### src/rtl/note_sequencer.sv
// note_sequencer: plays a melody stored in a small pattern RAM at a programmable tempo.
// Each entry is {rest, note[2:0], octave[1:0], accident, dur[3:0]}; dur=0 marks end-of-song.
module note_sequencer #(
  parameter int unsigned TICK_DIV   = 100000,
  parameter int unsigned GAP_CYCLES = 1000,
  parameter int unsigned DEPTH      = 32,
  localparam int unsigned AW        = $clog2(DEPTH)
) (
  input  logic          i_clk,
  input  logic          i_rst,
  input  logic          i_play,
  input  logic          i_stop,
  input  logic          i_loop_en,
  input  logic [1:0]    i_tempo_sel,
  input  logic          i_wr_en,
  input  logic [AW-1:0] i_wr_addr,
  input  logic [10:0]   i_wr_data,
  output logic [2:0]    o_note,
  output logic [1:0]    o_octave,
  output logic          o_accident,
  output logic          o_gate,
  output logic          o_busy,
  output logic [AW-1:0] o_step_idx,
  output logic          o_done
);

  localparam int unsigned   CW         = $clog2(TICK_DIV + 1);
  localparam int unsigned   GW         = $clog2(GAP_CYCLES + 2);
  localparam logic [CW-1:0] TICK_DIV_W = CW'(TICK_DIV);
  localparam logic [AW-1:0] LAST_IDX   = AW'(DEPTH - 1);

  typedef enum logic [2:0] {StIdle, StFetch, StDecode, StHold, StGap} state_e;

  state_e        r_state;
  logic [10:0]   r_mem [DEPTH];
  logic [10:0]   r_rd_data;
  logic [2:0]    r_note;
  logic [1:0]    r_octave;
  logic          r_accident;
  logic          r_gate;
  logic          r_done;
  logic [AW-1:0] r_step_idx;
  logic [3:0]    r_remaining;
  logic [CW-1:0] r_tick_cnt;
  logic [CW-1:0] r_period;
  logic [GW-1:0] r_gap_cnt;

  logic          w_rest;
  logic [2:0]    w_note;
  logic [1:0]    w_octave;
  logic          w_accident;
  logic [3:0]    w_dur;
  logic [CW-1:0] w_period;
  logic          w_tick;
  logic          w_gap_last;

  assign w_rest     = r_rd_data[10];
  assign w_note     = r_rd_data[9:7];
  assign w_octave   = r_rd_data[6:5];
  assign w_accident = r_rd_data[4];
  assign w_dur      = r_rd_data[3:0];

  // Period is sampled only on HOLD entry and at each wrap, so tempo changes land on a wrap.
  assign w_period   = TICK_DIV_W >> i_tempo_sel;
  assign w_tick     = (32'(r_tick_cnt) + 32'd1) >= 32'(r_period);
  assign w_gap_last = (32'(r_gap_cnt) + 32'd1) >= GAP_CYCLES;

  // Pattern RAM: writes only while idle, registered read of the current step address.
  always_ff @(posedge i_clk) begin
    if (i_wr_en && (r_state == StIdle)) begin
      r_mem[i_wr_addr] <= i_wr_data;
    end
    r_rd_data <= r_mem[r_step_idx];
  end

  // Sequencer FSM with registered outputs; reset beats stop, stop beats everything else.
  always_ff @(posedge i_clk) begin
    if (i_rst) begin
      r_state     <= StIdle;
      r_note      <= '0;
      r_octave    <= '0;
      r_accident  <= 1'b0;
      r_gate      <= 1'b0;
      r_done      <= 1'b0;
      r_step_idx  <= '0;
      r_remaining <= '0;
      r_tick_cnt  <= '0;
      r_period    <= '0;
      r_gap_cnt   <= '0;
    end else if (i_stop) begin
      r_state <= StIdle;
      r_gate  <= 1'b0;
      r_done  <= 1'b0;
    end else begin
      r_done <= 1'b0;
      case (r_state)
        StIdle: begin
          if (i_play) begin
            r_step_idx <= '0;
            r_state    <= StFetch;
          end
        end
        StFetch: begin
          r_state <= StDecode;
        end
        StDecode: begin
          if (w_dur != 4'd0) begin
            r_note      <= w_note;
            r_octave    <= w_octave;
            r_accident  <= w_accident;
            r_gate      <= ~w_rest;
            r_remaining <= w_dur;
            r_tick_cnt  <= '0;
            r_period    <= w_period;
            r_state     <= StHold;
          end else if (i_loop_en && (r_step_idx != '0)) begin
            r_step_idx <= '0;
            r_state    <= StFetch;
          end else begin
            r_done  <= 1'b1;
            r_state <= StIdle;
          end
        end
        StHold: begin
          if (w_tick) begin
            r_tick_cnt  <= '0;
            r_period    <= w_period;
            r_remaining <= r_remaining - 4'd1;
            if (r_remaining == 4'd1) begin
              r_gate    <= 1'b0;
              r_gap_cnt <= '0;
              r_state   <= StGap;
            end
          end else begin
            r_tick_cnt <= r_tick_cnt + CW'(1);
          end
        end
        StGap: begin
          if (w_gap_last) begin
            // Running off the last entry behaves like an end-of-song marker.
            if (r_step_idx == LAST_IDX) begin
              if (i_loop_en && (r_step_idx != '0)) begin
                r_step_idx <= '0;
                r_state    <= StFetch;
              end else begin
                r_done  <= 1'b1;
                r_state <= StIdle;
              end
            end else begin
              r_step_idx <= r_step_idx + AW'(1);
              r_state    <= StFetch;
            end
          end else begin
            r_gap_cnt <= r_gap_cnt + GW'(1);
          end
        end
        default: begin
          r_state <= StIdle;
        end
      endcase
    end
  end

  assign o_note     = r_note;
  assign o_octave   = r_octave;
  assign o_accident = r_accident;
  assign o_gate     = r_gate;
  assign o_busy     = (r_state != StIdle);
  assign o_step_idx = r_step_idx;
  assign o_done     = r_done;

endmodule
### config.mk
export PLATFORM = ihp-sg13g2
export DESIGN_NAME = note_sequencer
export DESIGN_NICKNAME = d
export VERILOG_FILES = /design/src/rtl/note_sequencer.sv
export SDC_FILE = /design/constraint.sdc
export NUM_CORES = 1
export LEC_CHECK = 0
export BUFFER_PORTS_ARGS = -buffer_cell sg13g2_buf_4
export CORE_AREA = 17 17 308 311
export DETAILED_ROUTE_END_ITERATION = 12
export DIE_AREA = 0 0 325 328
export PLACE_DENSITY_LB_ADDON = 0.3
export SLEW_MARGIN = 20
export SYNTH_ARGS = -nofsm -noshare
export SYNTH_HDL_FRONTEND = slang
export SYNTH_SLANG_ARGS = --single-unit
### constraint.sdc
create_clock -name i_clk -period 2.65 [get_ports i_clk]
set_clock_uncertainty 0.1 [all_clocks]
set_input_delay 0.1325 -clock i_clk [delete_from_list [all_inputs] [get_ports i_clk]]
set_output_delay 0.1325 -clock i_clk [all_outputs]
set_load 0.01 [all_outputs]
==> results of run 1 <==
-- power by group --
part           internal (mW)  switching (mW)
combinational          0.769           0.418
sequential              9.94           0.344
clock                   3.62            1.85
total                   14.3            2.61
-- registers in the layout, indices dropped and copies added (netlist names), 2 cells and up --
signal / cells
r_period: 9
r_state: 3
r_mem: 352
r_rd_data: 11
o_octave: 2
o_step_idx: 5
o_note: 3
r_tick_cnt: 17
r_remaining: 4
r_gap_cnt: 10
-- critical path: stages, from the launching register on --
cell and delay [ns]:
dfrbpq_1 0.25, nand4_1 0.14, buf_2 0.11, buf_1 0.08, nor4_2 0.25, mux2_2 0.25
nand4_1 0.05, and3_2 0.15, a21oi_2 0.06, o21ai_1 0.24, buf_1 0.21, buf_1 0.14
o21ai_1 0.07, a21oi_1 0.08
-- cell usage in the layout (no fill, tap or decap), types with 2 or more instances in the layout --
| cell | n |
|---|---|
| a22oi_1 | 13 |
| mux4_1 | 104 |
| nand4_1 | 12 |
| nor2b_1 | 16 |
| or3_1 | 2 |
| nor4_1 | 6 |
| or2_1 | 8 |
| inv_1 | 27 |
| buf_1 | 155 |
| a21o_1 | 8 |
| and4_1 | 4 |
| nor3_1 | 35 |
| dlygate4sd3_1 | 16 |
| nand2b_1 | 19 |
| or4_1 | 3 |
| a221oi_1 | 8 |
| o21ai_1 | 61 |
| tiehi | 419 |
| buf_4 | 38 |
| and2_1 | 21 |
| mux2_1 | 378 |
| a21oi_2 | 2 |
| a21oi_1 | 65 |
| nand3b_1 | 4 |
| buf_2 | 28 |
| nand2_1 | 64 |
| or3_2 | 3 |
| dfrbpq_1 | 419 |
| nor2_1 | 69 |
| buf_16 | 66 |
| nor4_2 | 4 |
| and3_1 | 6 |
| nand3_1 | 21 |
-- per-layer routing --
metal	up-vias	share of wire, %
Metal2	6007	53
Metal3	163	46
Metal5	-	0.0031
Metal4	2	1.5
Metal1	6760	-
-- worst max path at each step --
stage,startpoint,to,slack [ns]
floorplan,r_tick_cnt[3]$_SDFFE_PP0P_,r_tick_cnt[0]$_SDFFE_PP0P_,0.73
global placement,r_tick_cnt[1]$_SDFFE_PP0P_,r_tick_cnt[3]$_SDFFE_PP0P_,0.35
detailed placement,r_tick_cnt[0]$_SDFFE_PP0P_,r_tick_cnt[1]$_SDFFE_PP0P_,0.25
CTS,r_tick_cnt[0]$_SDFFE_PP0P_,r_tick_cnt[1]$_SDFFE_PP0P_,0.23
global route,r_tick_cnt[0]$_SDFFE_PP0P_,r_tick_cnt[2]$_SDFFE_PP0P_,0.10
finish,r_tick_cnt[0]$_SDFFE_PP0P_,r_tick_cnt[1]$_SDFFE_PP0P_,0.34
-- metrics by stage --
step	total power [mW]	instances	hold WS, ns	worst slack [ns]
floorplan	11.2	1999	0.154	0.726
global placement	11.5	2027	0.175	0.345
detailed placement	11.5	2027	0.180	0.249
CTS	17.0	2109	0.0970	0.229
global route	17.4	2112	0.103	0.100
finish	16.9	2112	0.146	0.342
-- repair_timing --
| action | CTS | global route |
|---|---|---|
| setup endpoints to repair | 0 | 3 |
| endpoints found under the hold margin | 65 | 0 |
| hold buffers | 16 | 0 |
| setup buffers | 0 | 3 |
| resized for setup | 0 | 0 |
-- layout make-up --
cell class	count	area [um2]
inverter	28	154
timing repair buffer	238	2220
multi-input combinational	942	15100
tie	419	3040
sequential	419	20500
fill	4369	40500
clock buffer	66	2990
-- kinds of logic (layout without fill, tap and decap cells) --
logic type,Yosys count,in the layout,synth area share (%)
simple gates,301,301,7.15
other cells,1,419,0.0193
xor+xnor,1,1,0.0385
flops,419,419,54.5
mux,483,483,28.8
buf+inv,219,332,5.47
compound gates,157,157,4.06
==> qor.yml, run 1 <==
yosysMostFrequentCell: "dfrbpq_1"
routed_wirelength_um: 65500
dr.first_iter.drc_count: 537
wire_per_inst_um: 31.0
drive_gt1_share_pct: 7.01
rrSetupSlack_ns: 0.34
final_util_pct: 52.1
dr_wl_metal4_um: 958
leakage_nw: 2840
fmax_ghz: 0.433
period_minus_slack_ns: 2.31
timing.rr.end: "r_tick_cnt[1]$_SDFFE_PP0P_"
port_buffers: 37
ant_nets: 0
min_path_type: "in2reg"
remaining_drc_errors: 0
wl_metal3_um: 30000
cp-end-kind: "flop"
whs_endpoint: "o_step_idx[3]$_SDFFE_PP0P_"
place_area_mm2: 0.0407
metal4_usage_pct: 0.0805
critPathArrivalTime_ns: 2.36
busiest_layer: "Metal2"
finalCritPeriodShare_pct: 87.1
groute.usage.overall_pct: 7.99
antenna_found_initial: 0
fin_area_mm2: 0.0440
hpwl_um: 49200
startpoint_type: "flop"
synth_seq_area_share_pct: 54.5
n_antenna_cell: 0
die_width_um: 325
min-delay-start: "i_loop_en"
wl_metal2_um: 34600
syn_area_mm2: 0.0377
routed-via-count: 12900
ys_warn_count: 1
cts_tree: "built"
cts_made_buffers: 62
grt_pass1_vias: 13900
grt_pass1_wl_um: 100000
nWellTaps: 0
clk_latency_ns: 0.29
use_metal3_pct: 13.3
final.setup.tns_ns: 0
grt_max_degree: 9
cp.required_ns: 2.70
path_clk_slew_ns: 0.03
gr-total-overflow: 0
yosysTopAreaCell: "dfrbpq_1"
nNetsFinal: 2134
worstPathMaxFanout: 8
drv_fanout: 0
synth_top_area_share_pct: 54.5
place.gp.congestion: 0.469
yosys-top-cells-count: "419 x dfrbpq_1, 378 x mux2_1, 134 x buf_1"
synthFlopType: "dfrbpq_1"
use_metal2_pct: 19.2
status: "completed"
synth.avg_cell_area_um2: 23.8
grt_setup_unrepaired: "false"
relSlewSlack_pct: 83.2
path_class: "reg2reg"
rr_worst_depth: 13
rows: 77
synth_seq_cells: 419
coreArea_mm2: 0.0845
maxCapViolCount: 0
viasPerCell: 6.12
worst_pin_slew_ns: 0.421
yosysUniqueCellTypes: 40
syn_to_final_growth_pct: 16.8
yosys-top-cells-area: "dfrbpq_1 54%, mux2_1 18%, mux4_1 11%, buf_1 2.6%, a21oi_1 1.6%"
initial_core_util_pct: 44.6
die_y_um: 328
die-area_mm2: 0.107
min_path_cells: 5
cts_max_path_buffers: 3
syn-instance-count: 1581
r2r_start: "r_tick_cnt[0]$_SDFFE_PP0P_"
io_pins: 38
p_per_area_mw_per_mm2: 385
final_max_slew_viol_count: 0
htree_levels: 3
cts.sinks: 419
setup_viol: 0
hold_viol: 0
peakVddDrop_v: 0.00493
cts-root-buf: "buf_16"
drt_pass1_iterations: 5
Power figures use the tool's default switching activity.
==> inputs of run 2 (changes only) <==
--- a/config.mk
+++ b/config.mk
@@ -6,9 +6,10 @@
 export NUM_CORES = 1
 export LEC_CHECK = 0
 export BUFFER_PORTS_ARGS = -buffer_cell sg13g2_buf_4
-export CORE_AREA = 17 17 308 311
+export CORE_AREA = 20 20 308 311
 export DETAILED_ROUTE_END_ITERATION = 12
-export DIE_AREA = 0 0 325 328
+export DIE_AREA = 0 0 328 331
+export MAX_ROUTING_LAYER = Metal4
 export PLACE_DENSITY_LB_ADDON = 0.3
 export SLEW_MARGIN = 20
 export SYNTH_ARGS = -nofsm -noshare
==> run 2 against run 1 <==
Effect of this change:
- combinational power hardly changed
- highest routed layer is now Metal4
- fmax is 5.1% lower
- critical endpoint is now r_gap_cnt[2]$_SDFFE_PP0P_
- first-iteration DRC count is 12% higher
==> qor.yml, run 2 (synthesized netlist as in run 1, its figures left out) <==
remaining_drc_errors: 0  # unchanged
ant_nets: 0  # unchanged
top_register: "r_mem"
grt_max_degree: 9  # unchanged
drv_fanout: 0  # unchanged
relSlewSlack_pct: 80.5  # -2.8 points
path_clk_slew_ns: 0.03  # about the same
mostFrequentLayoutCells: "419 x dfrbpq_1, 419 x tiehi, 378 x mux2_1"
coreArea_mm2: 0.0826  # -2.3%
finalCritPeriodShare_pct: 91.7  # +4.7 points
cp-end-kind: "flop"
cts_made_buffers: 62  # unchanged
final.setup.tns_ns: 0  # unchanged
placed_cells: 2027  # unchanged
fmax_ghz: 0.411  # -5.1%
period_minus_slack_ns: 2.43  # +0.123 ns
status: "completed"
dr.first_iter.drc_count: 599  # +12%
final_max_slew_viol_count: 0  # unchanged
hpwl_um: 49200  # +0.10%
routed_wirelength_um: 65400  # -0.20%
place.gp.congestion: 0.580  # +24%
critPathArrivalTime_ns: 2.49  # +0.13 ns
startpoint_type: "flop"
nNetsFinal: 2131  # -0.14%
port_buffers: 37  # unchanged
htree_levels: 3  # unchanged
grt_pass1_vias: 13900  # +0.11%
cts.sinks: 419  # unchanged
min-delay-start: "i_loop_en"
largest_reg_flops: 352  # unchanged
cp_common_cell: "buf_1"
grt_setup_unrepaired: "false"
antenna_found_initial: 0  # unchanged
io_pins: 38  # unchanged
top_regs: "r_mem: 352 flops, r_tick_cnt: 17 flops, r_rd_data: 11 flops"
p_sw_share_pct: 15.5  # +0.089 points
comb_power_share_pct: 7.0  # about the same
nWellTaps: 0  # unchanged
peakVddDrop_v: 0.00602  # +22%
drt_pass1_iterations: 5  # unchanged
cp.required_ns: 2.71  # about the same
routed-via-count: 12900  # -0.63%
cts-root-buf: "buf_16"
place_area_mm2: 0.0408  # +0.11%
final_util_pct: 53.3  # +1.2 points
leakage_nw: 2710  # -4.5%
p_per_area_mw_per_mm2: 385  # about the same
p_sw_mw: 2.63  # +0.68%
cts_max_path_buffers: 3  # unchanged
wire_per_inst_um: 31.0  # about the same
min_path_type: "in2reg"
grt_pass1_wl_um: 100000  # about the same
die_width_um: 328  # +0.92%
gr-total-overflow: 0  # unchanged
initial_core_util_pct: 45.6  # +1.0 points
max_stage_delay_ns: 0.29  # +0.04 ns
maxCapViolCount: 0  # unchanged
worst_path_max_delay_cell: "nand4_1"
die_y_um: 331  # +0.91%
viasPerCell: 6.09  # -0.48%
syn_to_final_growth_pct: 16.9  # about the same
setup_viol: 0  # unchanged
path_class: "reg2reg"
worst_pin_slew_ns: 0.490  # +0.0694 ns
cts_tree: "built"
stdcell_count: 2109  # -0.14%
drive_gt1_share_pct: 7.11  # +0.10 points
groute.usage.overall_pct: 10.9  # +2.9 points
fin_area_mm2: 0.0440  # about the same
postCtsSetupRepairBufs: 0  # unchanged
die-area_mm2: 0.109  # +1.8%
n_antenna_cell: 0  # unchanged
startpoint: "r_tick_cnt[0]$_SDFFE_PP0P_"
r2r_start: "r_tick_cnt[0]$_SDFFE_PP0P_"
worstPathMaxFanout: 8  # unchanged
crit_chain: "nand4_1, buf_1, nor4_2, a22oi_1, nand4_1, and3_2, a21oi_2, o21ai_1, buf_1, buf_1, or3_2, nand3_1"
hold_viol: 0  # unchanged
power.internal_mw: 14.3  # about the same
power.share.clock_pct: 32.3  # about the same
seq_power_share_pct: 60.6  # about the same
p_total_mw: 17.0  # +0.10%
clk_latency_ns: 0.28  # about the same
rows: 76  # -1.3%
run 2: metal layers:
| metal | wire length [um] | global-route usage (%) | part of all wire (%) | up-vias |
|---|---|---|---|---|
| Metal5 | 0 | - | 0 | - |
| Metal4 | 763 | 0 | 1.2 | 0 |
| Metal3 | 29900 | 13.0 | 46 | 163 |
| Metal2 | 34800 | 19.1 | 53 | 5932 |
| Metal1 | - | - | - | 6756 |
run 2: worst paths after layout:
kind                                                   end  slack (ns)  cells past startpoint
worst max-delay path             r_gap_cnt[2]$_SDFFE_PP0P_        0.22                     12
worst min-delay path            o_step_idx[3]$_SDFFE_PP0P_        0.15                      5
worst max register to register   r_gap_cnt[2]$_SDFFE_PP0P_        0.22                     12
worst min register to register    o_octave[1]$_SDFFE_PP0P_        0.20                      2
run 2: metrics by stage:
step / worst slack [ns] / hold slack [ns]
finish: 0.219 / 0.148
global placement: 0.331 / 0.189
detailed placement: 0.252 / 0.193
CTS: 0.237 / 0.0944
floorplan: 0.726 / 0.154
global route: 0.00457 / 0.110
run 2: area by class of cell:
type                    instances  area (um2)
clock buffers                  66        2990
fillers                      4199       38600
inverters                      28         154
multi-input cells             942       15100
flip-flops and latches        419       20500
tie cells                     419        3040
repair buffers                235        2240
run 2: power groups by stage:
stage / logic (mW) / clock network (mW) / registers (mW)
6_report: 1.19 / 5.48 / 10.3
5_1_grt: 1.30 / 5.75 / 10.4
4_1_cts: 1.19 / 5.53 / 10.3
3_5_place_dp: 1.16 / 0 / 10.3
3_3_place_gp: 1.13 / 0 / 10.3
2_1_floorplan: 0.956 / 0 / 10.2
run 2: what timing repair did:
item | in CTS | in global routing
endpoints found under the hold margin | 49 | 0
hold buffers | 16 | 0
endpoints found under the setup margin | 0 | 0
gates resized for setup | 0 | 0
run 2: worst max-delay path: cells and delay by family, from the launching register on:
family / cells / cell delay, ns
compound gates: 3 / 0.33
flops: 1 / 0.25
simple gates: 6 / 1.00
buf+inv: 3 / 0.61
